`src/rtl/mem_stage_ctrl.sv`:
```
// Purpose: MEM-stage sequencer. Holds one data-cache request per instruction, captures load
//          data, and drives the pipeline stage enables/flushes, load-use stalls and halt.
// Latency: a memory op needs 3 cycles minimum (IDLE -> ACCESS -> DONE/advance) with immediate
//          dhit and ihit high. Backpressure: it waits in ACCESS on dhit and in DONE on ihit.
module mem_stage_ctrl #(
  parameter int ADDR_W = 32,
  parameter int CNT_W  = 8
) (
  input  logic              CLK,
  input  logic              nRST,
  input  logic              ihit,
  input  logic              dhit,
  input  logic              mem_dREN,
  input  logic              mem_dWEN,
  input  logic [ADDR_W-1:0] mem_addr,
  input  logic [ADDR_W-1:0] mem_store,
  input  logic              mem_branch_taken,
  input  logic              mem_halt,
  input  logic              ex_dREN,
  input  logic [4:0]        ex_rt,
  input  logic [4:0]        id_rs,
  input  logic [4:0]        id_rt,
  input  logic [ADDR_W-1:0] dmemload,
  output logic              dmemREN,
  output logic              dmemWEN,
  output logic [ADDR_W-1:0] dmemaddr,
  output logic [ADDR_W-1:0] dmemstore,
  output logic [ADDR_W-1:0] load_data,
  output logic              en_ifid,
  output logic              en_idex,
  output logic              en_exmem,
  output logic              en_memwb,
  output logic              flush_ifid,
  output logic              flush_idex,
  output logic              flush_exmem,
  output logic              halt,
  output logic [CNT_W-1:0]  access_cycles
);

  typedef enum logic [1:0] {
    IDLE   = 2'd0,
    ACCESS = 2'd1,
    DONE   = 2'd2,
    HALTED = 2'd3
  } state_t;

  state_t state;
  state_t next_state;
  logic   req;
  logic   advance;
  logic   loaduse;

  assign req = mem_dREN | mem_dWEN;

  // State register; reset drops straight back to IDLE from any state.
  always_ff @(posedge CLK or negedge nRST) begin
    if (!nRST) begin
      state <= IDLE;
    end else begin
      state <= next_state;
    end
  end

  // Next-state logic: halt wins over a new request; HALTED is only left through reset.
  always_comb begin
    next_state = state;
    case (state)
      IDLE: begin
        if (mem_halt) begin
          next_state = HALTED;
        end else if (req) begin
          next_state = ACCESS;
        end
      end
      ACCESS: begin
        if (dhit) begin
          next_state = DONE;
        end
      end
      DONE: begin
        if (ihit) begin
          next_state = IDLE;
        end
      end
      HALTED: next_state = HALTED;
      default: next_state = IDLE;
    endcase
  end

  // Request registers: launched from IDLE, held through ACCESS, dropped on dhit.
  // A load takes priority if both enables are seen together.
  always_ff @(posedge CLK or negedge nRST) begin
    if (!nRST) begin
      dmemREN   <= 1'b0;
      dmemWEN   <= 1'b0;
      dmemaddr  <= '0;
      dmemstore <= '0;
    end else if (state == IDLE && !mem_halt && req) begin
      dmemREN   <= mem_dREN;
      dmemWEN   <= mem_dWEN & ~mem_dREN;
      dmemaddr  <= mem_addr;
      dmemstore <= mem_store;
    end else if (state == ACCESS && dhit) begin
      dmemREN   <= 1'b0;
      dmemWEN   <= 1'b0;
      dmemaddr  <= '0;
      dmemstore <= '0;
    end
  end

  // Access-latency counter: cleared at launch, saturating count of every ACCESS cycle.
  always_ff @(posedge CLK or negedge nRST) begin
    if (!nRST) begin
      access_cycles <= '0;
    end else if (state == IDLE && !mem_halt && req) begin
      access_cycles <= '0;
    end else if (state == ACCESS && access_cycles != {CNT_W{1'b1}}) begin
      access_cycles <= access_cycles + 1'b1;
    end
  end

  // Load data capture on the completing cycle; stores leave the previous value intact.
  always_ff @(posedge CLK or negedge nRST) begin
    if (!nRST) begin
      load_data <= '0;
    end else if (state == ACCESS && dhit && dmemREN) begin
      load_data <= dmemload;
    end
  end

  // Output logic: pipeline advance, load-use stall and flush decode.
  // A taken branch flushes IF/ID anyway, so it releases the load-use hold on en_ifid.
  always_comb begin
    advance     = 1'b0;
    loaduse     = ex_dREN && (ex_rt != 5'd0) && ((ex_rt == id_rs) || (ex_rt == id_rt));
    case (state)
      IDLE:    advance = ihit & ~req & ~mem_halt;
      DONE:    advance = ihit;
      default: advance = 1'b0;
    endcase
    en_exmem    = advance;
    en_memwb    = advance;
    en_idex     = advance;
    en_ifid     = advance & (~loaduse | mem_branch_taken);
    flush_ifid  = advance & mem_branch_taken;
    flush_idex  = advance & (loaduse | mem_branch_taken);
    flush_exmem = advance & mem_branch_taken;
    halt        = (state == HALTED);
  end

endmodule

```
`config.mk`:
```
export PLATFORM = asap7
export DESIGN_NAME = mem_stage_ctrl
export DESIGN_NICKNAME = d
export VERILOG_FILES = /design/src/rtl/mem_stage_ctrl.sv
export SDC_FILE = /design/constraint.sdc
export NUM_CORES = 1
export LEC_CHECK = 0
export BUFFER_PORTS_ARGS = -buffer_cell BUFx3_ASAP7_75t_R
export CAP_MARGIN = 0
export CORE_ASPECT_RATIO = 1.2
export CORE_UTILIZATION = 45
export CORNER = TC
export DETAILED_ROUTE_END_ITERATION = 7
export PLACE_DENSITY = 0.88
export SLEW_MARGIN = 20
export SYNTH_ARGS = -nofsm -noshare
export SYNTH_HDL_FRONTEND = slang
export SYNTH_SLANG_ARGS = --single-unit
```
`constraint.sdc`:
```
# times in ps, capacitances in fF
create_clock -name CLK -period 215 [get_ports CLK]
set_input_delay 32.25 -clock CLK [delete_from_list [all_inputs] [get_ports CLK]]
set_output_delay 32.25 -clock CLK [all_outputs]
set_load 2 [all_outputs]
```
Word level (Yosys, flattened, before mapping) --
Index checks and enable logic that the tools add are counted.
Storage, ports and cells: memories 0, flip-flop bits (word level) 108, input bits 120, ROM bits 0, latch bits 0, RAM bits 0, word-level logic and storage cells 58
Operators by class: $add $sub $neg 1, bitwise operators 13, multipliers 0, div/mod/pow operators 0, equality and inequality tests 9, reduce and logical (&&, ||, !) cells 14, shifts and indexed selects 0, magnitude comparators 0, mux-type cells 14
Operators by type and width (count):
- $mux W32 | 3
- $mux W8 | 2
- $eq A5 B5 Y1 | 2
- $add A8 B1 Y8 const B | 1
- $mux W2 | 4
- $ne A8 B8 Y1 const B | 1
- $pmux W2 S4 | 1
- $logic_and A1 B1 Y1 | 7
- $and A1 B1 Y1 | 6
- $reduce_bool A5 Y1 | 1
- $eq A2 B2 Y1 const B | 2
- $ne A2 B2 Y1 const B | 2
- $not A1 Y1 | 4
- $reduce_bool A2 Y1 | 2
- $mux W1 | 3
- $ne A3 B3 Y1 const B | 1
- $or A1 B1 Y1 | 3
- $reduce_and A3 Y1 | 1
- $eq A2 B1 Y1 const B | 1
- $logic_not A2 Y1 | 1
- $pmux W1 S2 | 1
- $logic_not A1 Y1 | 1
- $logic_or A1 B1 Y1 | 1

Longest topological paths before layout --
Gate-level depths: netlist of run 1.
depth after elaboration 6, gate-level depth with buffers 8

Worst setup path after synthesis of run 1 --
No wires, ideal clock.
path kind flip-flop to flip-flop, start point reg state[1], end point reg load_data[10], stages on the path, launching flop included 8, data arrival time 227.0 ps, path slack -30.8 ps, path through DFFASRHQNx1 BUFx6f INVx1 OR4x1 BUFx3 BUFx3 NAND2x1 OA21x2
On the way: longest elaborated chain between the ends 3
Ends and longest elaborated chain:
- start: declaration | RTL line 47 | state_t state;
- start signal: assignment | RTL line 60 | state <= next_state;
- $eq A2 B1 Y1 | RTL line 126 | end else if (state == ACCESS && dhit && dmemREN) begin
- $logic_and A1 B1 Y1 (2 in a row) | RTL line 126
- end signal: assignment | RTL line 127 | load_data <= dmemload;
- end: declaration | RTL line 28 | output logic [ADDR_W-1:0] load_data,
No other way between the ends. A chain may end at the register's enable or synchronous reset.

Worst setup path in the final report of run 1 --
start point reg state[0], end point out flush_ifid
On the way: longest elaborated chain between the ends 3, elaborated cells on any way between the ends 4, classes of those cells eq/ne: 1; mux: 1; bitwise: 1; reduce/logical: 1
Ends and longest elaborated chain:
- $eq A2 B2 Y1 or $logic_not A2 Y1 (tied branches) | RTL line 136 | case (state)
- $pmux W1 S2 (*) | RTL line 136
- $and A1 B1 Y1 (*) | RTL line 145 | flush_ifid = advance & mem_branch_taken;
- end: declaration | RTL line 33 | output logic flush_ifid,
Every way passes the cells marked *; elsewhere a longest branch is shown, timed or not.

==> results of run 1 <==
## cells in the final DEF (no fill, tap or decap), drive strengths merged
cell type,n
AND3,4
XOR2,10
OAI21,1
AND5,1
TIEHI,108
AOI211,1
AND2,3
OR4,3
NAND2,38
OR5,5
NOR2,7
BUF,491
NOR3,1
INV,117
XNOR2,2
AO32,66
AO21,4
AO221,2
AOI21,3
OR3,3
AOI221,1
OR2,2
DFFASRHQN,108
OA21,34
OA211,2
## synth_stat cells (all sizes together), types with 3 or more instances
master	instances
AND2	3
AND3	4
AO21	4
AO32	66
AOI21	3
BUF	35
DFFASRHQN	108
INV	113
NAND2	38
NOR2	7
OA21	34
OR3	3
OR4	3
OR5	5
XOR2	10
## area by class of cell
type	instances	area, sq um	area share (%)
clock buffers	11	1.06	0.874
clock inverters	4	0.321	0.264
inverters	113	5.10	4.19
multi-input cells	193	23.3	19.2
flip-flops and latches	108	40.9	33.6
well taps	100	2.92	2.40
tie cells	108	4.72	3.88
repair buffers	480	43.3	35.6
## sequential cells by signal, summed over array words and instances, names as in the netlist
register	cells
dmemaddr	32
dmemstore	32
load_data	32
access_cycles	8
state	2
dmemREN	1
dmemWEN	1
## worst max-delay path, stage by stage, from the launching register on
cell and delay, ps:
DFFASRHQNx1 67, BUFx3 27, NAND2x2 12, AOI21x1 14, AND2x2 26, BUFx3 20
## path summary, 6_finish.rpt
path | start | endpoint | slack [ps] | cells after the start
worst max register to register | state[1]$_DFFE_PN0P_ | dmemstore[29]$_DFFE_PN0P_ | -45 | 8
worst min-delay path | mem_addr[22] | dmemaddr[22]$_DFFE_PN0P_ | 2 | 3
max in group asynchronous | nRST | dmemstore[16]$_DFFE_PN0P_ | 134 | 4
worst max-delay path | state[0]$_DFFE_PN0P_ | flush_ifid | -49 | 5
worst min register to register | dmemaddr[27]$_DFFE_PN0P_ | dmemaddr[27]$_DFFE_PN0P_ | 66 | 2
min in group asynchronous | nRST | load_data[21]$_DFFE_PN0P_ | 18 | 4
## metrics by stage
step / hold WS (ps) / total power [mW] / setup WS (ps)
2_1_floorplan: 11.1 / 1.90 / -27.2
3_3_place_gp: 50.3 / 2.46 / -13.1
3_5_place_dp: 50.3 / 2.48 / -19.0
4_1_cts: 0.0438 / 3.01 / -51.3
5_1_grt: -0.178 / 3.26 / -58.8
6_report: 1.68 / 3.17 / -49.0
## report_power, final
| group | total [mW] | switching, mW | internal [mW] |
|---|---|---|---|
| clock network | 0.284 | 0.190 | 0.0937 |
| logic | 1.80 | 0.792 | 1.01 |
| registers | 1.09 | 0.161 | 0.928 |
## per-layer routing
metal,wire [um],up-vias,GRT usage (%)
M5,151,0,4.80
M3,1300,699,29.9
M4,295,148,4.60
M1,-,2508,-
M2,625,3745,23.0
M7,0,-,0
M6,0,0,0
## logic make-up after synthesis
group                     synth area share [%]
buffers and inverters                     11.6
AOI/OAI and AO/OA                         18.4
DFF                                       58.3
and+or+nand+nor                           8.93
xor gates and xnor gates                  2.74
other                                   0.0623
## timing repair
item | CTS | global route
hold buffers | 143 | 22
pin swaps | 11 | 29
endpoints found under the hold margin | 124 | 22
setup endpoints to repair | 120 | 134
setup buffers | 19 | 20
gates resized for setup | 92 | 26
gates cloned | 12 | 0
==> results by group, run 1 <==
Outcome
  • Outcome: complete, but fails checks
  • Violated checks: negative setup slack

Place
  • Gp weighted congestion: 0.581
  • Inst Count DP: roughly 890
  • Area after DPL: between 90 and 100 sq um
  • Port Buffer Count: 233
  • DP Wirelength: 1.38 mm

Clocking
  • CTS buffer count: 9
  • Clock Latency Late Sink: 66 ps
  • H-tree lvl count: 3
  • Clock tree root driver cell: BUFx4
  • Worst-path clk slew: 30 ps
  • Clock sinks: 108
  • Clock buffer depth: 2
  • CTS tree: done

Floorplanning
  • Die W: 13.4 um
  • # IOs: 234
  • Die height: 15.7 um
  • Row count: 50
  • Die area: around 210 sq um
  • Initial Util: a little under half
  • Core Region: approximately 150 sq um

Worst setup path
  • WP data required: 183 ps
  • Startpoint Class: flop
  • Crit end category: primary output
  • Worst Setup Path Type: reg2out
  • Arr. time, crit path: 232 ps
  • Max FO, Critical Path: 3

Synth
  • Netlist cell types: 29
  • Syn Std Cell Area: 70.2 sq um
  • Ranking of synthesized cells by area: DFFASRHQNx1 (58%), AO32x1 (11%), INVx1 (7.0%)
  • Number of synthesized register bits: 108
  • Main flop type after synthesis: DFFASRHQNx1
  • Async S/R FF share, synth: 100%
  • Seq/Total Area, Yosys: between 50% and 60%
  • Yosys top cell by area: DFFASRHQNx1
  • Top-area cell type share of the netlist area: 58.3%
  • Synthesized netlist cell count: 450
  • Mapped Avg Cell Area: 0.156 sq um
  • YS warnings: 1

Drt
  • Initial DRC Count: 150
  • First-pass DRT Iterations: 4
  • Final wirelength: 2.37 mm
  • Via count: 7100
  • DRC viols: 0
  • Wire length per cell: 2.12 um
  • Vias per inst: ~6.4
  • ANT nets after route: 0

STA
  • Setup violators final: 122
  • Setup_tns: -4224 ps
  • Final worst-path cycle share: 123%
  • Slew @ Worst Pin: 120 ps
  • Endpoints failing hold: 0
  • Unrepaired setup endpoints after global routing: true
  • Final WS setup: -49.0 ps
  • Rel. slew slack: between 60% and 70%
  • Skew final: 4.91 ps
  • Post-layout min period: 264 ps
  • Final number of max-transition violations: 0
  • FMAX: roughly 3800 MHz

Power
  • P_leak: 104 nW
  • IR Drop Worst-Case VDD: just over 7000 uV
  • Power per cell area: 26100 mW/mm^2

Final layout
  • Fill count: 540
  • Nets: 1133
  • Design area: 122 sq um
  • Final Core Density: 79.5%
  • Share of layout cells above drive strength 1: 58.3%
  • Ant. Diodes: 0
  • Non-Filler Instances: 1117
  • Area delta synth->final: 73.4%

Global route
  • First-pass GRT wire length: 3.42 mm
  • Total GRT Usage: about 13%
  • Vias in the first global route: 6851
  • Global-route congestion overflow total: 0
  • Largest net degree at the start of global routing: 67

Min path
  • Min-delay worst type: in2reg

Flow run
  • Max Cap Violations: 0
Power figures use the tool's default switching activity.
==> run 2, diff against run 1 <==
--- a/constraint.sdc
+++ b/constraint.sdc
@@ -4,2 +4,2 @@
 set_output_delay 32.25 -clock CLK [all_outputs]
-set_load 2 [all_outputs]
+set_load 0.5 [all_outputs]
==> results by group, run 2 (synthesis gave the netlist of run 1 again) <==
Global route
  • Global-route congestion overflow total: 0 (unchanged)
  • Total GRT Usage: 12.2% (-0.62 points)
  • First-pass GRT wire length: 3.27 mm (-4.4%)
  • Largest net degree at the start of global routing: 67 (unchanged)
  • Vias in the first global route: 6806 (-0.66%)

Drt
  • Wire length per cell: 2.03 um (-4.4%)
  • Vias per inst: 6.23 (-2.1%)
  • DRC viols: 0 (unchanged)
  • First-pass DRT Iterations: 4 (unchanged)
  • Initial DRC Count: 185 (+23%)
  • ANT nets after route: 0 (unchanged)
  • Final wirelength: 2.30 mm (-2.9%)
  • Via count: 7060 (-0.56%)

Min path
  • Min-delay worst type: in2reg
  • HP Start: mem_addr[16]

Place
  • Gp weighted congestion: 0.581 (about the same)
  • DP Wirelength: 1.37 mm (-0.95%)
  • Inst Count DP: 887 (-0.11%)
  • Port Buffer Count: 233 (unchanged)
  • DP Worst Slack: -17.4 ps (+1.53 ps)

Floorplanning
  • # IOs: 234 (unchanged)
  • Initial Util: 45.9% (unchanged)
  • Die area: 210 sq um (unchanged)
  • Die W: 13.4 um (unchanged)
  • Core Region: 153 sq um (unchanged)
  • Die height: 15.7 um (unchanged)
  • Row count: 50 (unchanged)

Clocking
  • CTS buffer count: 9 (unchanged)
  • Worst-path clk slew: 33 ps (+3 ps)
  • CTS tree: done
  • H-tree lvl count: 3 (unchanged)
  • Clock tree root driver cell: BUFx4
  • Clock Latency Late Sink: 69 ps (+3 ps)
  • Clock buffer depth: 2 (unchanged)
  • Clock sinks: 108 (unchanged)

Final layout
  • Share of layout cells above drive strength 1: 55.7% (-2.6 points)
  • Regs by FF count: dmemaddr: 32 flops, dmemstore: 32 flops, load_data: 32 flops
  • Commonest non-fill, non-tap cell in the layout: BUFx3
  • Ant. Diodes: 0 (unchanged)
  • Most frequent cells in the layout: BUFx3 (268), BUFx2 (198), DFFASRHQNx1 (108), TIEHIx1 (108), INVx1 (107)
  • Nets: 1149 (+1.4%)
  • Non-Filler Instances: 1134 (+1.5%)
  • Area delta synth->final: 70.4%

Worst setup path
  • Max FO, Critical Path: 4 (+1)
  • Crit end category: primary output
  • Worst r2r src: state[0]$_DFFE_PN0P_
  • Cell Chain, Critical Path: BUFx3 -> NAND2x2 -> AOI21x1 -> AND2x2 -> BUFx3
  • Crit path largest cell delay: 76 ps (+9 ps)
  • Startpoint Class: flop
  • Crit-path slowest cell: DFFASRHQNx1
  • Crit path top cell by count: BUFx3
  • Arr. time, crit path: 245 ps (+14 ps)
  • CP startpoint: state[0]$_DFFE_PN0P_
  • Worst Setup Path Type: reg2out
  • WP data required: 183 ps (about the same)

Power
  • Total power: 2.90 mW (-8.7%)
  • Power per cell area: 24200 mW/mm^2 (-7.1%)
  • IR Drop Worst-Case VDD: 6470 uV (-9.4%)
  • P_leak: 97.2 nW (-6.7%)

STA
  • WHS: 3.35 ps (+1.67 ps)
  • Setup_tns: -4629 ps (-406 ps)
  • Final worst-path cycle share: 129% (+6.4 points)
  • Skew final: 6.71 ps (+1.81 ps)
  • FMAX: 3600 MHz (-4.9%)
  • Setup violators final: 119 (-2.5%)
  • Final number of max-transition violations: 0 (unchanged)
  • Post-layout min period: 278 ps (+13.7 ps)
  • Final WS setup: -62.7 ps (-13.7 ps)
  • Rel. slew slack: 62.0% (-0.35 points)
  • Unrepaired setup endpoints after global routing: true
  • Endpoints failing hold: 0 (unchanged)
  • Slew @ Worst Pin: 122 ps (+1.12 ps)

Outcome
  • Outcome: complete, but fails checks
  • Violated checks: negative setup slack

Flow run
  • Max Cap Violations: 0 (unchanged)
==> run 2: cell count changes in the layout (fill, tap and decap cells not counted), sizes merged <==
cell and delta:
CKINVDC +1, BUF +16
==> run 2: per-stage QoR <==
stage          util, %  instance area, sq um
2_1_floorplan        -                  75.3
3_3_place_gp      64.3                  98.5
3_5_place_dp      64.3                  98.5
4_1_cts           75.4                   116
5_1_grt           78.1                   120
6_report          78.1                   120
==> run 2: where the power goes <==
group	leakage [nW]	switching [mW]	internal [mW]	total (mW)
clock network	2.21	0.211	0.123	0.334
registers	18.1	0.144	0.928	1.07
logic	76.9	0.582	0.910	1.49
==> run 2: layout make-up <==
cell class                 instances  area (sq um)
clock buffer                      11          1.27
clock inverter                     5         0.744
fill                             589          33.5
inverter                         113          5.04
multi-input combinational        193          21.4
sequential                       108          40.9
tap                              100          2.92
tie                              108          4.72
timing repair buffer             496          42.6
==> run 2: path summary, 6_finish.rpt <==
kind | to | slack [ps] | cells past startpoint
max reg2reg | dmemstore[20]$_DFFE_PN0P_ | -54 | 8
max | flush_exmem | -63 | 5
min | dmemaddr[16]$_DFFE_PN0P_ | 3 | 3
max in group asynchronous | dmemstore[6]$_DFFE_PN0P_ | 137 | 4
min reg2reg | dmemaddr[29]$_DFFE_PN0P_ | 66 | 2
min in group asynchronous | load_data[22]$_DFFE_PN0P_ | 13 | 4
==> run 2: repair_timing <==
action,CTS,global route
setup buffers,12,13
hold endpoints to repair,124,10
hold buffers,184,14
gates resized for setup,18,30
pin swaps,13,19
cloned,0,9
setup endpoints to repair,120,123
==> run 2: per-layer routing <==
metal  GRT usage, %  up-vias  wire length [um]
M6                0        0                 0
M1                -     2541                 -
M4             5.04      176               307
M3             27.8      677              1230
M5             5.55        0               170
M2             21.2     3666               596
M7                0        -                 0
==> run 2: critical path, delay by kind of cell (launching register included) <==
kind	cells	cell delay, ps
AOI/OAI and AO/OA	1	14
buffers and inverters	2	48
DFF	1	76
and+or+nand+nor	2	38
==> run 3, diff against run 2 <==
CORE_ASPECT_RATIO = 1.25   (was 1.2)
==> results by group, run 3 (synthesis gave the netlist of run 1 again) <==
Outcome
  • Outcome: complete, but fails checks
  • Violated checks: negative setup slack

Min path
  • Min-delay worst type: in2reg

Global route
  • Largest net degree at the start of global routing: 67 (unchanged)
  • Total GRT Usage: 12.6% (+0.36 points)
  • Vias in the first global route: 6721 (-1.2%)
  • Global-route congestion overflow total: 0 (unchanged)
  • First-pass GRT wire length: 3.41 mm (+4.2%)

Final layout
  • Nets: 1151 (+0.17%)
  • FF/Latch Area: 40.9 sq um (unchanged)
  • Final Core Density: 79.7% (+1.6 points)
  • Ant. Diodes: 0 (unchanged)
  • Multi-input logic area: 23.5 sq um (+9.8%)
  • Area delta synth->final: 73.9%
  • Commonest non-fill, non-tap cell in the layout: BUFx3
  • Share of layout cells above drive strength 1: 59.3% (+3.6 points)
  • Fill count: 524 (-11%)
  • Most frequent cells in the layout: BUFx3 (272), BUFx2 (191), DFFASRHQNx1 (108), TIEHIx1 (108), INVx1 (105)
  • Regs by FF count: dmemaddr: 32 flops, dmemstore: 32 flops, load_data: 32 flops

STA
  • WHS: 1.93 ps (-1.42 ps)
  • Final WS setup: -50.8 ps (+12.0 ps)
  • Skew final: 5.71 ps (-1.01 ps)
  • Setup_tns: -4620 ps (+9.54 ps)
  • Setup violators final: 121 (+1.7%)
  • FMAX: 3760 MHz (+4.5%)
  • Final worst-path cycle share: 124% (-5.6 points)
  • Endpoints failing hold: 0 (unchanged)
  • Rel. slew slack: 69.7% (+7.7 points)
  • Unrepaired setup endpoints after global routing: true
  • Post-layout min period: 266 ps (-12.0 ps)
  • Final number of max-transition violations: 0 (unchanged)
  • Slew @ Worst Pin: 96.9 ps (-24.6 ps)

Drt
  • Wire length per cell: 2.12 um (+4.5%)
  • Final wirelength: 2.42 mm (+4.9%)
  • First-pass DRT Iterations: 4 (unchanged)
  • Initial DRC Count: 194 (+4.9%)
  • Vias per inst: 6.23 (about the same)
  • DRC viols: 0 (unchanged)
  • Via count: 7087 (+0.38%)
  • ANT nets after route: 0 (unchanged)

Worst setup path
  • Arr. time, crit path: 314 ps (+68 ps)
  • Crit end category: flop
  • Crit path largest cell delay: 66 ps (-11 ps)
  • Worst Setup Path Type: reg2reg
  • Cell Chain, Critical Path: BUFx3 -> BUFx3 -> AND2x4 -> AND3x4 -> NOR2x2 -> BUFx6f -> AO32x1
  • WP data required: 263 ps (+80 ps)
  • Crit-path slowest cell: DFFASRHQNx1
  • Crit path top cell by count: BUFx3
  • Max FO, Critical Path: 17 (+13)
  • Startpoint Class: flop

Flow run
  • Max Cap Violations: 0 (unchanged)

Place
  • Gp weighted congestion: 0.561 (-3.6%)
  • Port Buffer Count: 233 (unchanged)
  • DP Wirelength: 1.37 mm (+0.20%)

Floorplanning
  • Die area: 210 sq um (about the same)
  • Initial Util: 45.8% (about the same)
  • Core Region: 153 sq um (about the same)
  • Die height: 16.0 um (+1.8%)
  • # IOs: 234 (unchanged)
  • Row count: 51 (+2.0%)
  • Die W: 13.2 um (-1.7%)

Clocking
  • CTS buffer count: 9 (unchanged)
  • Clock tree root driver cell: BUFx4
  • Clock buffer depth: 2 (unchanged)
  • H-tree lvl count: 3 (unchanged)
  • CTS tree: done
  • Worst-path clk slew: 33 ps (about the same)
  • Clock sinks: 108 (unchanged)
  • Clock Latency Late Sink: 66 ps (-2 ps)

Power
  • P_leak: 103 nW (+6.1%)
  • Internal power: 1.97 mW (+0.31%)
  • Total power: 2.94 mW (+1.5%)
  • Part of the power in registers: 37.5% (+0.5 points)
  • IR Drop Worst-Case VDD: 14200 uV (+120%)
  • Power per cell area: 24100 mW/mm^2 (-0.60%)
  • Switching fraction of total power: 33.1% (+0.77 points)
  • Gate power share: 52.0% (+0.5 points)
  • Sw Pwr: 0.973 mW (+3.9%)
  • Clock network power share: 10.5% (-1.0 points)
## run 3: timing repair
item / 4_1_cts / 5_1_grt
pin swaps: 8 / 8
cloned: 13 / 0
hold buffers: 156 / 34
setup buffers: 18 / 10
hold endpoints to repair: 118 / 34
setup endpoints to repair: 120 / 124
gates resized for setup: 70 / 34
## run 3: area by class of cell
cell class | instances | share of cell area (%)
tie | 108 | 3.87
sequential | 108 | 33.5
inverter | 113 | 4.16
clock buffer | 11 | 0.955
clock inverter | 5 | 0.358
timing repair buffer | 497 | 35.5
tap | 102 | 2.44
multi-input combinational | 194 | 19.2
## run 3: per-layer routing
layer  track usage [%]  routed length [um]
M2                24.2                 650
M3                27.9                1330
M4                4.52                 302
M5                4.84                 133
M6                   0                   0
M7                   0                   0
## run 3: metrics by stage
step                instances  setup WS (ps)  cell area [sq um]
finish                   1138          -50.8                122
global route             1138          -55.3                122
CTS                      1097          -45.1                118
detailed placement        894          -14.5               98.9
global placement          894          -12.6               98.9
floorplan                 557          -27.2               75.3
## run 3: final timing paths
path,cells past startpoint,to,slack [ps],start
min in group asynchronous,4,dmemaddr[15]$_DFFE_PN0P_,17,nRST
max in group asynchronous,4,load_data[31]$_DFFE_PN0P_,150,nRST
setup / recovery,7,dmemaddr[1]$_DFFE_PN0P_,-51,state[1]$_DFFE_PN0P_
setup reg to reg,7,dmemaddr[1]$_DFFE_PN0P_,-51,state[1]$_DFFE_PN0P_
hold / removal,3,load_data[1]$_DFFE_PN0P_,2,dmemload[1]
hold reg to reg,2,dmemaddr[18]$_DFFE_PN0P_,66,dmemaddr[18]$_DFFE_PN0P_
## run 3: critical path: cells and delay by family (launching register included)
family,cells,cell delay [ps]
AO/OA/AOI/OAI,1,31
buffers and inverters,3,72
flip-flops,1,66
AND/OR/NAND/NOR,3,73
## run 3: power by group through the flow
stage / Sequential [mW] / Clock (mW) / Combinational (mW)
floorplan: 1.07 / 0 / 0.669
global placement: 1.08 / 0 / 1.23
global route: 1.11 / 0.325 / 1.59
CTS: 1.08 / 0.308 / 1.43
finish: 1.10 / 0.309 / 1.53
detailed placement: 1.08 / 0 / 1.24
